## config.mk

```make
export PLATFORM = asap7
export DESIGN_NAME = mem_arbiter
export DESIGN_NICKNAME = d
export VERILOG_FILES = /design/src/rtl/mem_arbiter.sv
export SDC_FILE = /design/constraint.sdc
export NUM_CORES = 1
export LEC_CHECK = 0
export BUFFER_PORTS_ARGS = -buffer_cell BUFx4_ASAP7_75t_R
export CAP_MARGIN = 0
export CELL_PAD_IN_SITES_DETAIL_PLACEMENT = 2
export CELL_PAD_IN_SITES_GLOBAL_PLACEMENT = 2
export CORE_UTILIZATION = 30
export CORNER = TC
export CTS_BUF_LIST = BUFx4_ASAP7_75t_R
export DETAILED_ROUTE_END_ITERATION = 8
export GPL_TIMING_DRIVEN = 0
export HOLD_SLACK_MARGIN = 10.0
export PLACE_DENSITY = 0.85
export SLEW_MARGIN = 5
export SYNTH_ARGS = -nofsm -noshare
export SYNTH_HDL_FRONTEND = slang
export SYNTH_SLANG_ARGS = --single-unit
export TNS_END_PERCENT = 30
```

## constraint.sdc

```tcl
# times in ps, capacitances in fF
create_clock -name CLK -period 301 [get_ports CLK]
set_clock_uncertainty 15 [all_clocks]
set_input_delay 15.05 -clock CLK [delete_from_list [all_inputs] [get_ports CLK]]
set_output_delay 15.05 -clock CLK [all_outputs]
set_load 5 [all_outputs]
```

## src/rtl/mem_arbiter.sv

```systemverilog
// -----------------------------------------------------------------------------
// mem_arbiter
//
// Shares one single-port memory between an instruction-fetch requester and a
// load/store data requester. A three-state FSM (IDLE, GRANT_I, GRANT_D) picks
// a winner in IDLE, holds the memory request stable until mem_ack, then
// returns read data and a one-cycle ready pulse to the winning port.
//
// Default arbitration is strict data-over-fetch priority. A requester whose
// own ready output is high in the arbitration cycle is not eligible, so a
// request still held after completion is not granted again at once.
//
// Optional feature (macro ARB_FETCH_FAIR_EN):
//   A 2-bit counter tracks consecutive data grants made while if_req was
//   high. Once it reaches 3, the next arbitration grants fetch (if eligible)
//   regardless of d_req. The counter clears on any fetch grant, or on a data
//   grant made while if_req was low. Without the macro no counter exists.
//
// Ports:
//   CLK        in   1   rising-edge clock
//   rst        in   1   asynchronous reset, active-low
//   if_req     in   1   fetch access request
//   if_addr    in  32   fetch address
//   if_rdata   out 32   fetch read data (held until next fetch completion)
//   if_ready   out  1   fetch completion pulse (one cycle)
//   d_req      in   1   data access request
//   d_we       in   1   1 = store, 0 = load
//   d_addr     in  32   data address
//   d_wdata    in  32   store data
//   d_rdata    out 32   load data (held until next data load completion)
//   d_ready    out  1   data completion pulse (one cycle)
//   mem_req    out  1   memory access valid
//   mem_we     out  1   memory write strobe
//   mem_addr   out 32   memory address
//   mem_wdata  out 32   memory write data
//   mem_rdata  in  32   memory read data
//   mem_ack    in   1   memory access complete, mem_rdata valid
// -----------------------------------------------------------------------------
module mem_arbiter (
  input  logic        CLK,
  input  logic        rst,

  input  logic        if_req,
  input  logic [31:0] if_addr,
  output logic [31:0] if_rdata,
  output logic        if_ready,

  input  logic        d_req,
  input  logic        d_we,
  input  logic [31:0] d_addr,
  input  logic [31:0] d_wdata,
  output logic [31:0] d_rdata,
  output logic        d_ready,

  output logic        mem_req,
  output logic        mem_we,
  output logic [31:0] mem_addr,
  output logic [31:0] mem_wdata,
  input  logic [31:0] mem_rdata,
  input  logic        mem_ack
);

  typedef enum logic [1:0] {
    IDLE    = 2'd0,
    GRANT_I = 2'd1,
    GRANT_D = 2'd2
  } state_e;

  state_e      state_q,     state_d;
  logic        mem_req_q,   mem_req_d;
  logic        mem_we_q,    mem_we_d;
  logic [31:0] mem_addr_q,  mem_addr_d;
  logic [31:0] mem_wdata_q, mem_wdata_d;
  logic [31:0] if_rdata_q,  if_rdata_d;
  logic [31:0] d_rdata_q,   d_rdata_d;
  logic        if_ready_q,  if_ready_d;
  logic        d_ready_q,   d_ready_d;

  // Arbitration terms. A port is eligible only when it requests and is not
  // currently presenting its own completion pulse.
  logic i_elig;
  logic d_elig;
  logic grant_i;
  logic grant_d;

`ifdef ARB_FETCH_FAIR_EN
  logic [1:0] fair_cnt_q, fair_cnt_d;
  logic       fair_force;
`endif

  always_comb begin
    i_elig = if_req & ~if_ready_q;
    d_elig = d_req  & ~d_ready_q;
`ifdef ARB_FETCH_FAIR_EN
    // After three back-to-back data grants that kept fetch waiting, fetch
    // wins the next arbitration if it is able to take it.
    fair_force = (fair_cnt_q == 2'd3) & i_elig;
    grant_d    = d_elig & ~fair_force;
`else
    grant_d    = d_elig;
`endif
    grant_i    = i_elig & ~grant_d;
  end

  // Next-state and registered-output computation.
  always_comb begin
    state_d     = state_q;
    mem_req_d   = mem_req_q;
    mem_we_d    = mem_we_q;
    mem_addr_d  = mem_addr_q;
    mem_wdata_d = mem_wdata_q;
    if_rdata_d  = if_rdata_q;
    d_rdata_d   = d_rdata_q;
    // Ready outputs are pulses: low unless a completion happens this cycle.
    if_ready_d  = 1'b0;
    d_ready_d   = 1'b0;

    case (state_q)
      IDLE: begin
        // mem_ack is deliberately not looked at here.
        if (grant_d) begin
          state_d     = GRANT_D;
          mem_req_d   = 1'b1;
          mem_we_d    = d_we;
          mem_addr_d  = d_addr;
          mem_wdata_d = d_wdata;
        end else if (grant_i) begin
          state_d     = GRANT_I;
          mem_req_d   = 1'b1;
          mem_we_d    = 1'b0;
          mem_addr_d  = if_addr;
          mem_wdata_d = '0;
        end
      end

      GRANT_I: begin
        // Request inputs are not consulted: a dropped if_req still completes.
        if (mem_ack) begin
          state_d    = IDLE;
          mem_req_d  = 1'b0;
          mem_we_d   = 1'b0;
          if_rdata_d = mem_rdata;
          if_ready_d = 1'b1;
        end
      end

      GRANT_D: begin
        if (mem_ack) begin
          state_d   = IDLE;
          mem_req_d = 1'b0;
          mem_we_d  = 1'b0;
          // Stores leave the load-data register untouched.
          if (!mem_we_q) begin
            d_rdata_d = mem_rdata;
          end
          d_ready_d = 1'b1;
        end
      end

      default: begin
        state_d   = IDLE;
        mem_req_d = 1'b0;
        mem_we_d  = 1'b0;
      end
    endcase
  end

`ifdef ARB_FETCH_FAIR_EN
  // Fairness counter: saturates at 3 so that a run of data grants while fetch
  // is momentarily ineligible keeps the pending fetch boost.
  always_comb begin
    fair_cnt_d = fair_cnt_q;
    if (state_q == IDLE) begin
      if (grant_i) begin
        fair_cnt_d = '0;
      end else if (grant_d) begin
        if (if_req) begin
          fair_cnt_d = (fair_cnt_q == 2'd3) ? 2'd3 : fair_cnt_q + 2'd1;
        end else begin
          fair_cnt_d = '0;
        end
      end
    end
  end
`endif

  always_ff @(posedge CLK or negedge rst) begin
    if (!rst) begin
      state_q     <= IDLE;
      mem_req_q   <= 1'b0;
      mem_we_q    <= 1'b0;
      mem_addr_q  <= '0;
      mem_wdata_q <= '0;
      if_rdata_q  <= '0;
      d_rdata_q   <= '0;
      if_ready_q  <= 1'b0;
      d_ready_q   <= 1'b0;
`ifdef ARB_FETCH_FAIR_EN
      fair_cnt_q  <= '0;
`endif
    end else begin
      state_q     <= state_d;
      mem_req_q   <= mem_req_d;
      mem_we_q    <= mem_we_d;
      mem_addr_q  <= mem_addr_d;
      mem_wdata_q <= mem_wdata_d;
      if_rdata_q  <= if_rdata_d;
      d_rdata_q   <= d_rdata_d;
      if_ready_q  <= if_ready_d;
      d_ready_q   <= d_ready_d;
`ifdef ARB_FETCH_FAIR_EN
      fair_cnt_q  <= fair_cnt_d;
`endif
    end
  end

  assign mem_req   = mem_req_q;
  assign mem_we    = mem_we_q;
  assign mem_addr  = mem_addr_q;
  assign mem_wdata = mem_wdata_q;
  assign if_rdata  = if_rdata_q;
  assign if_ready  = if_ready_q;
  assign d_rdata   = d_rdata_q;
  assign d_ready   = d_ready_q;

endmodule
```

# --- Yosys cells after proc, flatten, opt, wreduce, memory -nomap -nowiden ---
# Cells that the tools add are included.
op_classes:
  muxes: 18
  bitwise_logic: 7
  reduce_logical: 7
  eq_ne: 4
op_table:
  columns: ["op", "n"]
  rows:
  - ["32-bit 2-to-1 mux", 4]
  - ["1-bit 2-to-1 mux", 8]
  - ["2-bit 2-to-1 mux", 3]
  - ["2-bit AND reduction", 3]
  - ["1-bit NOT", 4]
  - ["1-bit one-hot mux with 2 select lines", 2]
  - ["2-bit one-hot mux with 2 select lines", 1]
  - ["1-bit AND", 3]
  - ["3-bit inequality test, second input constant", 1]
  - ["3-bit AND reduction", 1]
  - ["2-bit by 1-bit == test with 1-bit output, second input constant", 1]
  - ["2-bit == test, second input constant", 1]
  - ["2-bit logical NOT", 1]
  - ["2-bit by 1-bit inequality test with 1-bit output, second input constant", 1]
  - ["2-bit nonzero test", 1]
  - ["2-bit OR reduction", 1]
totals:
  ff_bits: 134
  wordCells: 45
  input_bits: 134
  out_inout_bits: 132

# --- Longest topological paths before layout ---
# Gate-level depths: netlist (run 1).
depth:
  word_depth: 7
  mapped_depth: 6
  mapped_depth_nobuf: 3

# --- Least setup slack after synthesis (run 1) ---
# Ideal clock, no wire load.
synth_timing:
  path_kind: "register to register"
  startpoint: "register d_ready_q, in the netlist d_ready"
  endpoint: "register mem_addr_q[0], in the netlist mem_addr[0]"
  path_slack_ps: 65.5
  t_arrival_ps: 201.7
  synth_period_minus_slack_ps: 235.5
  setup_ps: 18.8
  n_path_buf: 3
  required_time_ps: 267.2
  stages_incl_launch_ff: 7
  cell_sequence: "DFFASRHQNx1 -> BUFx4f -> AO22x2 -> NAND2x2 -> BUFx6f -> BUFx3 -> OA21x2"
synth_between:
  elab_chain_cells: 6
  word_cells_on_any_way: 7
  classes_between: "mux (1); bitwise (4); reduce/logical (2)"
synth_rtl:
  columns: ["item", "line", "source"]
  rows:
  - ["from (decl)", "77", "logic d_ready_q, d_ready_d;"]
  - ["from (signal assigned)", "210", "d_ready_q <= d_ready_d;"]
  - ["1-bit NOT *", "93", "d_elig = d_req & ~d_ready_q;"]
  - ["1-bit AND *", "93", null]
  - ["1-bit NOT", "102", "grant_i = i_elig & ~grant_d;"]
  - ["1-bit AND", "102", null]
  - ["2-bit nonzero test (no source line)", null, null]
  - ["2-bit AND reduction (no source line)", null, null]
  - ["to (signal assigned)", "205", "mem_addr_q <= mem_addr_d;"]
  - ["to (decl)", "72", "logic [31:0] mem_addr_q, mem_addr_d;"]
# Every way passes the cells marked *; elsewhere a longest branch is shown, timed or not.
# A chain may end at the register's enable or synchronous reset.

# --- Final worst setup path (run 1) ---
# Same ends and word-level chain as after synthesis.

==> parameters.txt, run 1 <==
Parameter                              Value

Pwr
  Static leakage ... 126 nW
  Ratio of total power to cell area ... 22600 nW/µm²
  Maximum VDD drop ... 5.77 mV

Synthesis
  Adder-Cell Fraction of Synth Area ... 0%
  Combinational family with the most area after synthesis ... compound AO/OA/AOI/OAI gates
  Compound-cell area share of the yosys netlist ... 21.0%
  Post-synthesis xor/xnor area fraction ... less than 1%
  Synth cell types ... 26
  Simple-Gate Fraction of Synth Area ... 11.8%
  Post-synthesis instance area ... ~90 µm²
  Sequential-to-total area share from yosys stat ... 55.2%
  Gate Count Post-Synth ... 639
  Post-Syn Area per Cell ... roughly 0.14 µm²
  Number of warning messages in the yosys log ... 1
  FF+latch count, synth ... approximately 130

Setup path
  Critical path type ... reg2reg
  Critical path capture point type ... register
  Launching element type of the critical path ... register
  Arrival time of data at the critical path endpoint ... 343 ps
  WP data required ... 345 ps
  Biggest fanout along the worst timing path ... 10

Route
  Drt pass-1 iters ... 4
  Wire length after detailed routing ... approximately 5000 µm
  Avg Vias per Cell ... ~6.7
  Antenna violation net count after detailed routing ... 0
  Via Count ... between 10000 and 15000
  Detailed-route DRC error count ... 0
  Initial DRC count ... 185
  Average routed wire per standard cell ... 3.04 µm

Placement
  HPWL reported at the end of detailed placement ... ~2300 µm
  Number of buffer cells added on primary ports ... 264
  Routability congestion estimate ... 0.554
  Worst slack after detailed placement ... around 43 ps
  Cell count after placement ... 1166

Global routing
  Vias in the first global route ... 9583
  Global route overflow ... 0
  GRT Resource Usage Total ... 12.2%
  Wire length of the first global-routing pass ... 5740 µm
  Maximum number of pins on one net before global-route repair ... 54

Timing
  Fmax ... between 3 and 4 GHz
  Post-layout minimum cycle time ... 299 ps
  Share of the clock period used by the worst path after layout ... 99.3%
  Worst-Margin Slew ... 168 ps
  Number of hold-slack violations in the final timing report ... 0
  Final-report max-slew violation count ... 0
  Worst rel slew slack ... 47.4%
  Final setup violation count ... 0
  Final Worst Setup Slack ... a little under 2 ps

Floorplanning
  Initial cell density of the core ... 30.5%
  Width of the chip ... 19.5 µm
  Core area ... 301 µm²
  Floorplan row count ... between 60 and 70
  Die footprint ... 381 µm²
  Boundary Pins ... 266
  Die extent in y ... 19.5 µm

Finish
  Final Instance Count excl. Fillers ... 1599
  Share of cells above drive strength 1 ... 55.7%
  Number of fillers in the final layout ... 2226
  Most frequent standard cell in the layout excluding fill and tap cells ... BUFx2
  Highest-count cells in the layout ignoring fill and taps ... BUFx2 (450), BUFx4 (281), INVx1 (135)
  Area growth, synth to finish ... 76.1%
  Final core utilization ... 53.8%
  Combined area of the multi-input logic cells ... between 30 and 40 µm²
  Final layout net count ... 1593
  Number of antenna repair diodes ... 0
  Area of all sequential standard cells ... 50.8 µm²

CTS
  Count of cells resized by post-cts repair ... 0
  Clock Root Buffer ... BUFx4
  Clk sinks ... roughly 130
  Maximum clock insertion buffer count ... 2
  Deepest level of the CTS H-tree ... 4
  Clock insertion delay at the later pin of the skew report ... 75 ps
  Clock slew at reported path FFs ... 27 ps
  Clock tree from TritonCTS ... done
  Number of buffers added by the clock tree synthesis step ... 17

Worst hold path
  Path category of the worst min-delay check ... in2async

Outcome
  Outcome ... finished clean

Run
  Max capacitance violation total ... 0
## worst paths after layout
kind / start / end / slack (ps) / depth (start not counted)
worst max-delay path: d_ready / mem_addr[0] / 2 / 7
worst min-delay path: rst / mem_addr[16] / 14 / 5
worst max register to register: d_ready / mem_addr[0] / 2 / 7
worst min register to register: mem_req / mem_req / 42 / 1
max in group asynchronous: rst / mem_wdata[16] / 132 / 6
min in group CLK: d_addr[28] / mem_addr[28] / 16 / 6
## cells by family after synthesis
| kind of cell | count (synthesis) |
|---|---|
| AOI/OAI and AO/OA | 199 |
| xor gates and xnor gates | 1 |
| buffers and inverters | 197 |
| DFF | 134 |
| other | 1 |
| and+or+nand+nor | 107 |
## layer usage
| layer | vias up | GRT usage [%] | part of all wire [%] | wire length, µm |
|---|---|---|---|---|
| M3 | 797 | 28.2 | 56 | 2720 |
| M4 | 216 | 3.67 | 7.6 | 370 |
| M1 | 3702 | - | - | - |
| M5 | 0 | 3.49 | 5.2 | 253 |
| M2 | 5991 | 23.6 | 31 | 1510 |
| M6 | 0 | 0 | 0 | 0 |
| M7 | - | 0 | 0 | 0 |
## report_power, final
| part | total [mW] | internal [mW] | switching [mW] |
|---|---|---|---|
| Sequential | 0.983 | 0.876 | 0.107 |
| Combinational | 2.32 | 1.05 | 1.27 |
| Clock | 0.357 | 0.125 | 0.232 |
| Total | 3.66 | 2.06 | 1.61 |
## worst max-delay path, stage by stage (launching register included)
cell and delay, ps:
DFFASRHQNx1 64, BUFx4f 29, NAND2x1 35, BUFx2 45
AO21x1 30, BUFx2 20, OA21x2 19, BUFx2 18
## through the flow
| stage | cell area [µm²] | power [mW] | TNS (ps) | hold WS (ps) |
|---|---|---|---|---|
| floorplan | 97.9 | 2.25 | 0 | -21.1 |
| global placement | 129 | 2.90 | 0 | 34.8 |
| detailed placement | 129 | 2.93 | 0 | 20.3 |
| CTS | 150 | 3.42 | 0 | -32.2 |
| global route | 162 | 3.75 | -1.52 | 12.2 |
| finish | 162 | 3.66 | 0 | 14.4 |
## final cells by class
class | count | area share (%)
tie | 134 | 3.62
timing repair buffer | 668 | 35.2
clock buffer | 17 | 1.07
inverter | 136 | 3.68
tap | 128 | 2.30
clock inverter | 14 | 1.03
multi-input combinational | 307 | 18.7
buffer | 61 | 3.02
sequential | 134 | 31.3
## state kept, by name (all words and copies together), names as in the netlist
signal / cells
mem_we: 1
d_ready: 1
if_ready: 1
mem_addr: 32
mem_wdata: 32
state_q: 2
d_rdata: 32
mem_req: 1
if_rdata: 32
## timing repair
item	CTS	global route
setup buffers	0	0
hold buffers	241	161
hold endpoints to repair	266	89
## synth_stat cells (all sizes together)
cell | n | area, µm²
AND2 | 2 | 0.233
TIEHI | 1 | 0.0437
NOR2 | 1 | 0.0875
OA21 | 33 | 3.37
AND3 | 34 | 2.97
OR3 | 1 | 0.0875
INV | 136 | 5.96
AND4 | 33 | 3.37
OR4 | 1 | 0.102
AOI21 | 1 | 0.117
OAI21 | 1 | 0.117
XOR2 | 1 | 0.160
NAND2 | 3 | 0.321
AO21 | 129 | 11.3
AO32 | 34 | 4.26
AO22 | 1 | 0.146
BUF | 61 | 4.90
DFFASRHQN | 134 | 50.8
AND5 | 32 | 3.73
(Power assumes the default switching activity.)
==> inputs of run 2 (changes only) <==
- CTS_CLUSTER_SIZE: default -> 25
- PLACE_DENSITY: 0.85 -> 0.79
==> parameters.txt, run 2 (synthesized netlist as in run 1, its figures left out) <==
Parameter                              Value

Pwr
  Sequential group share of total power ... 26.8% (about the same)
  Maximum VDD drop ... 5.35 mV (was 5.77 mV)
  Pint ... 2.06 mW (about the same)
  Fraction of power consumed by the clock network ... 9.8% (was 9.7%)
  Psw ... 1.56 mW (was 1.61 mW)
  Static leakage ... 126 nW (about the same)
  Switch share ... 43.1% (was 43.9%)
  Comb power frac ... 63.4% (about the same)
  Total power of the final layout ... 3.62 mW (was 3.66 mW)
  Ratio of total power to cell area ... 22300 nW/µm² (was 22600 nW/µm²)

CTS
  Clock tree from TritonCTS ... done (unchanged)
  Clock Root Buffer ... BUFx4 (unchanged)
  Number of buffers added by the clock tree synthesis step ... 17 (unchanged)
  Clock insertion delay at the later pin of the skew report ... 75 ps (about the same)
  Clock slew at reported path FFs ... 27 ps (about the same)
  Deepest level of the CTS H-tree ... 4 (unchanged)
  Clk sinks ... 134 (unchanged)
  Maximum clock insertion buffer count ... 2 (unchanged)
  Count of cells resized by post-cts repair ... 0 (unchanged)

Worst hold path
  Path category of the worst min-delay check ... in2reg (was in2async)
  Terminating pin of the worst hold path ... mem_addr[27]
  Hold path cells ... 6
  Startpoint of the most critical hold path ... d_addr[27]

Setup path
  Launching element type of the critical path ... register (unchanged)
  Critical path type ... reg2reg (unchanged)
  Arrival time of data at the critical path endpoint ... 338 ps (was 343 ps)
  R2R cell count ... 7 (unchanged)
  Critical path capture point type ... register (unchanged)
  FF-to-FF End ... mem_addr[14] (was mem_addr[0])
  Biggest fanout along the worst timing path ... 10 (unchanged)
  FF-to-FF setup slack ... 9 ps (was 2 ps)
  Source of the worst register-to-register timing path ... d_ready (unchanged)
  WP data required ... 347 ps (was 345 ps)

Outcome
  Outcome ... finished clean (unchanged)

Finish
  Most frequent standard cell in the layout excluding fill and tap cells ... BUFx2 (unchanged)
  Final layout net count ... 1593 (unchanged)
  Highest-count cells in the layout ignoring fill and taps ... BUFx2 (449), BUFx4 (281), INVx1 (135) (was BUFx2 (450), BUFx4 (281), INVx1 (135))
  Share of cells above drive strength 1 ... 55.7% (unchanged)
  Area growth, synth to finish ... 76.3% (was 76.1%)
  Number of antenna repair diodes ... 0 (unchanged)

Floorplanning
  Die footprint ... 381 µm² (unchanged)
  Core area ... 301 µm² (unchanged)
  Width of the chip ... 19.5 µm (unchanged)
  Die extent in y ... 19.5 µm (unchanged)
  Initial cell density of the core ... 30.5% (unchanged)
  Boundary Pins ... 266 (unchanged)
  Floorplan row count ... 64 (unchanged)

Timing
  Final-report max-slew violation count ... 0 (unchanged)
  Setup repair after global routing missed its margin ... false
  Worst rel slew slack ... 44.0% (was 47.4%)
  Final setup violation count ... 0 (unchanged)
  Post-layout minimum cycle time ... 292 ps (was 299 ps)
  Number of hold-slack violations in the final timing report ... 0 (unchanged)
  Worst-Margin Slew ... 179 ps (was 168 ps)
  Fmax ... 3.42 GHz (was 3.34 GHz)
  Share of the clock period used by the worst path after layout ... 97.0% (was 99.3%)
  Final sum of negative setup slack ... 0 ps (unchanged)

Global routing
  GRT Resource Usage Total ... 11.6% (was 12.2%)
  Wire length of the first global-routing pass ... 5480 µm (was 5740 µm)
  Vias in the first global route ... 9517 (was 9583)
  Maximum number of pins on one net before global-route repair ... 38 (was 54)
  Global route overflow ... 0 (unchanged)

Route
  M2 wire length ... 1440 µm (was 1510 µm)
  Via Count ... 10500 (was 10700)
  Drt pass-1 iters ... 4 (unchanged)
  Detailed-route DRC error count ... 0 (unchanged)
  WL M3 ... 2460 µm (was 2720 µm)
  Initial DRC count ... 225 (was 185)
  Antenna violation net count after detailed routing ... 0 (unchanged)
  Avg Vias per Cell ... 6.54 (was 6.70)
  Total M4 wirelength after detailed routing ... 319 µm (was 370 µm)
  Wire length after detailed routing ... 4470 µm (was 4860 µm)
  Average routed wire per standard cell ... 2.80 µm (was 3.04 µm)

Placement
  Number of buffer cells added on primary ports ... 264 (unchanged)
  Routability congestion estimate ... 0.558 (was 0.554)
  HPWL reported at the end of detailed placement ... 2310 µm (was 2350 µm)

Run
  Max capacitance violation total ... 0 (unchanged)
run 2: changes by cell type in the layout (fill, tap and decap cells not counted), moves of 2 or more:
cell and delta:
INVx3 -2, BUFx16f +2, INVx2 +2, INVx6 +3
INVx5 -4
run 2: power groups by stage:
| stage | Sequential (mW) | Combinational (mW) | Clock, mW |
|---|---|---|---|
| final | 0.971 | 2.29 | 0.354 |
| after global routing | 0.981 | 2.37 | 0.372 |
| after CTS | 0.957 | 2.11 | 0.353 |
| after detailed placement | 0.975 | 1.95 | 0 |
| after global placement | 0.969 | 1.94 | 0 |
| after floorplan | 0.962 | 1.29 | 0 |
run 2: metrics by stage:
step / setup WS [ps] / instances / utilization [%] / hold slack [ps] / area, µm²
4_1_cts: 18.1 / 1441 / 50.0 / -32.4 / 151
3_5_place_dp: 45.1 / 1167 / 43.0 / 17.7 / 130
6_report: 8.89 / 1599 / 53.8 / 16.4 / 162
5_1_grt: 0.317 / 1599 / 53.8 / 11.6 / 162
2_1_floorplan: 65.5 / 772 / - / -21.1 / 97.9
3_3_place_gp: 46.3 / 1164 / 42.7 / 34.6 / 129
run 2: worst max-delay path, stage by stage, from the launching register on:
cell and delay (ps):
DFFASRHQNx1 62, BUFx4f 28, NAND2x1 34, BUFx2 43, AO21x1 30, BUFx2 23
OA21x2 21, BUFx2 17
run 2: layout make-up:
cell class	count	area (µm²)
Clock buffer	17	1.74
Timing Repair Buffer	668	57.3
Multi-Input combinational cell	307	30.4
Sequential cell	134	50.8
Inverter	136	5.96
Tie cell	134	5.86
Clock inverter	14	1.69
Fill cell	2250	139
Tap cell	128	3.73
Buffer	61	4.90
run 2: timing repair:
item / CTS / global route
setup buffers: 0 / 0
hold endpoints to repair: 193 / 85
hold buffers: 243 / 158
run 2: worst max path at each step:
stage               cells after the start            to  slack [ps]    start
floorplan                               6   mem_addr[0]          65  d_ready
global placement                        6  mem_addr[29]          46  d_ready
detailed placement                      6   mem_addr[2]          45  d_ready
CTS                                     7  mem_addr[30]          18  d_ready
global route                            7  mem_addr[14]         0.3  d_ready
finish                                  7  mem_addr[14]           9  d_ready
run 2: per-layer routing:
metal  up-vias  global-route usage (%)
M1        3702                       -
M2        5839                    22.9
M3         717                    25.4
M4         197                    3.44
M5           4                    4.53
M6           0                       0
M7           -                       0
==> inputs of run 3 (changes only) <==
- CORE_UTILIZATION: 30 -> 33
- PLACE_DENSITY: 0.79 -> 0.85
==> parameters.txt, run 3 (synthesized netlist as in run 1, its figures left out) <==
Parameter                              Value

Outcome
  Outcome ... finished clean (unchanged)

Setup path
  Launching element type of the critical path ... register (unchanged)
  Ordered list of cells on the worst path ... BUFx4f -> NAND2x1 -> BUFx2 -> AO21x1 -> BUFx2 -> OA21x2 -> BUFx2 (unchanged)
  Critical path type ... reg2reg (unchanged)
  R2R cell count ... 7 (unchanged)
  Slowest stage delay, CP ... 65 ps (was 62 ps)
  WP data required ... 346 ps (was 347 ps)
  FF-to-FF setup slack ... 1 ps (was 9 ps)
  WP buf/inv ... 4 (unchanged)
  Cell family with the largest share of critical-path delay ... buffers and inverters (unchanged)
  Arrival time of data at the critical path endpoint ... 345 ps (was 338 ps)
  FF-to-FF End ... mem_addr[28] (was mem_addr[14])
  Cell at the slowest stage of the critical path ... DFFASRHQNx1 (unchanged)
  Critical path capture point type ... register (unchanged)
  Source of the worst register-to-register timing path ... d_ready (unchanged)
  Biggest fanout along the worst timing path ... 10 (unchanged)
  Cell seen most often among critical-path stages ... BUFx2 (unchanged)

Placement
  HPWL reported at the end of detailed placement ... 2290 µm (was 2310 µm)
  Area after DPL ... 129 µm² (was 130 µm²)
  Number of buffer cells added on primary ports ... 264 (unchanged)
  Worst slack after detailed placement ... 46.3 ps (was 45.1 ps)
  Routability congestion estimate ... 0.549 (was 0.558)

Timing
  Fmax ... 3.34 GHz (was 3.42 GHz)
  Post-layout minimum cycle time ... 300 ps (was 292 ps)
  Final Worst Setup Slack ... 1.37 ps (was 8.89 ps)
  Number of hold-slack violations in the final timing report ... 0 (unchanged)
  Final-report max-slew violation count ... 0 (unchanged)
  Worst-Margin Slew ... 185 ps (was 179 ps)
  Share of the clock period used by the worst path after layout ... 99.5% (was 97.0%)
  Worst rel slew slack ... 42.1% (was 44.0%)
  Final setup violation count ... 0 (unchanged)

Worst hold path
  Terminating pin of the worst hold path ... mem_addr[10] (was mem_addr[27])
  Hold path cells ... 6 (unchanged)
  Startpoint of the most critical hold path ... d_addr[10] (was d_addr[27])
  Path category of the worst min-delay check ... in2reg (unchanged)

CTS
  Clock Root Buffer ... BUFx4 (unchanged)
  Maximum clock insertion buffer count ... 2 (unchanged)
  Clk sinks ... 134 (unchanged)
  Clock slew at reported path FFs ... 32 ps (was 27 ps)
  Deepest level of the CTS H-tree ... 4 (unchanged)
  Number of buffers added by the clock tree synthesis step ... 17 (unchanged)
  Clock tree from TritonCTS ... done (unchanged)
  Clock insertion delay at the later pin of the skew report ... 77 ps (was 75 ps)
  Setup fix buffers added after clock tree synthesis ... 0 (unchanged)

Floorplanning
  Die footprint ... 350 µm² (was 381 µm²)
  Die extent in y ... 18.7 µm (was 19.5 µm)
  Floorplan row count ... 61 (was 64)
  Width of the chip ... 18.7 µm (was 19.5 µm)
  Initial cell density of the core ... 33.6% (was 30.5%)
  Boundary Pins ... 266 (unchanged)
  Core area ... 274 µm² (was 301 µm²)

Finish
  Most frequent standard cell in the layout excluding fill and tap cells ... BUFx2 (unchanged)
  Total non-filler cell area in the finished layout ... 162 µm² (about the same)
  Number of fillers in the final layout ... 2055 (was 2250)
  Area growth, synth to finish ... 75.9% (was 76.3%)
  Share of cells above drive strength 1 ... 55.6% (was 55.7%)
  Highest-count cells in the layout ignoring fill and taps ... BUFx2 (447), BUFx4 (283), INVx1 (135) (was BUFx2 (449), BUFx4 (281), INVx1 (135))
  Number of antenna repair diodes ... 0 (unchanged)
  Final layout net count ... 1590 (was 1593)

Route
  Detailed-route DRC error count ... 0 (unchanged)
  Wire length after detailed routing ... 5110 µm (was 4470 µm)
  Avg Vias per Cell ... 7.07 (was 6.54)
  Antenna violation net count after detailed routing ... 0 (unchanged)
  Drt pass-1 iters ... 4 (unchanged)
  Via Count ... 11200 (was 10500)
  Initial DRC count ... 242 (was 225)
  Average routed wire per standard cell ... 3.21 µm (was 2.80 µm)

Global routing
  Vias in the first global route ... 9607 (was 9517)
  Wire length of the first global-routing pass ... 5760 µm (was 5480 µm)
  GRT Resource Usage Total ... 13.4% (was 11.6%)
  Maximum number of pins on one net before global-route repair ... 57 (was 38)
  Global route overflow ... 0 (unchanged)

Run
  Max capacitance violation total ... 0 (unchanged)

Pwr
  Maximum VDD drop ... 10.5 mV (was 5.35 mV)
  Ratio of total power to cell area ... 22900 nW/µm² (was 22300 nW/µm²)
  Static leakage ... 125 nW (was 126 nW)
run 3: cell count changes in the layout (fill, tap and decap cells not counted):
| cell | change |
|---|---|
| BUFx2 | -2 |
| INVx2 | -2 |
| INVx6 | -1 |
| INVx3 | +1 |
| BUFx16f | -2 |
| INVx5 | +1 |
| BUFx24 | +1 |
| BUFx4 | +2 |
run 3: worst min-delay path: stages:
cell and delay, ps:
BUFx4 22, AND3x1 16, AO21x1 17, BUFx2 17, OA21x2 23, BUFx2 18
run 3: repair_timing:
action / in CTS / in global routing
hold buffers: 239 / 160
endpoints found under the hold margin: 210 / 90
resized for setup: 0 / 0
run 3: cell type report:
class,count,area [µm²],share of cell area [%]
clock buffer,19,1.94,1.20
buffer,61,4.90,3.03
tap,122,3.56,2.20
clock inverter,13,1.63,1.01
inverter,136,5.96,3.68
tie,134,5.86,3.62
multi-input combinational,307,30.4,18.7
sequential,134,50.8,31.4
timing repair buffer,665,56.9,35.1
run 3: how the worst max path moves through the flow:
stage | from | to | slack, ps | cells after the start
after global routing | d_ready | mem_addr[29] | -5 | 7
after detailed placement | state_q[0] | if_ready | 46 | 4
after global placement | d_ready | mem_addr[27] | 47 | 6
after CTS | d_ready | mem_addr[3] | 22 | 7
after floorplan | d_ready | mem_addr[0] | 65 | 6
final | d_ready | mem_addr[28] | 1 | 7
run 3: layer usage:
layer / part of all wire (%) / track usage, % / routed length (µm) / up-vias
M7: 0 / 0 / 0 / -
M6: 0 / 0 / 0 / 0
M5: 4.5 / 4.26 / 229 / 0
M4: 8.7 / 3.35 / 445 / 205
M3: 55 / 31.0 / 2810 / 1004
M2: 32 / 26.6 / 1620 / 6339
M1: - / - / - / 3697
run 3: through the flow:
stage          util [%]  total power, mW  setup TNS [ps]  cells  hold WS (ps)
2_1_floorplan         -             2.25               0    772         -21.1
3_3_place_gp       46.9             2.90               0   1158          34.4
3_5_place_dp       47.2             2.92               0   1160          20.1
4_1_cts            54.8             3.42               0   1431         -31.2
5_1_grt            59.1             3.78           -11.6   1591          10.6
6_report           59.1             3.70               0   1591          13.5
run 3: where the power goes:
group	leakage [nW]	internal, mW	switching, mW
clock network	3.71	0.136	0.237
registers	22.8	0.876	0.112
logic	99.0	1.05	1.29
total	125	2.07	1.64
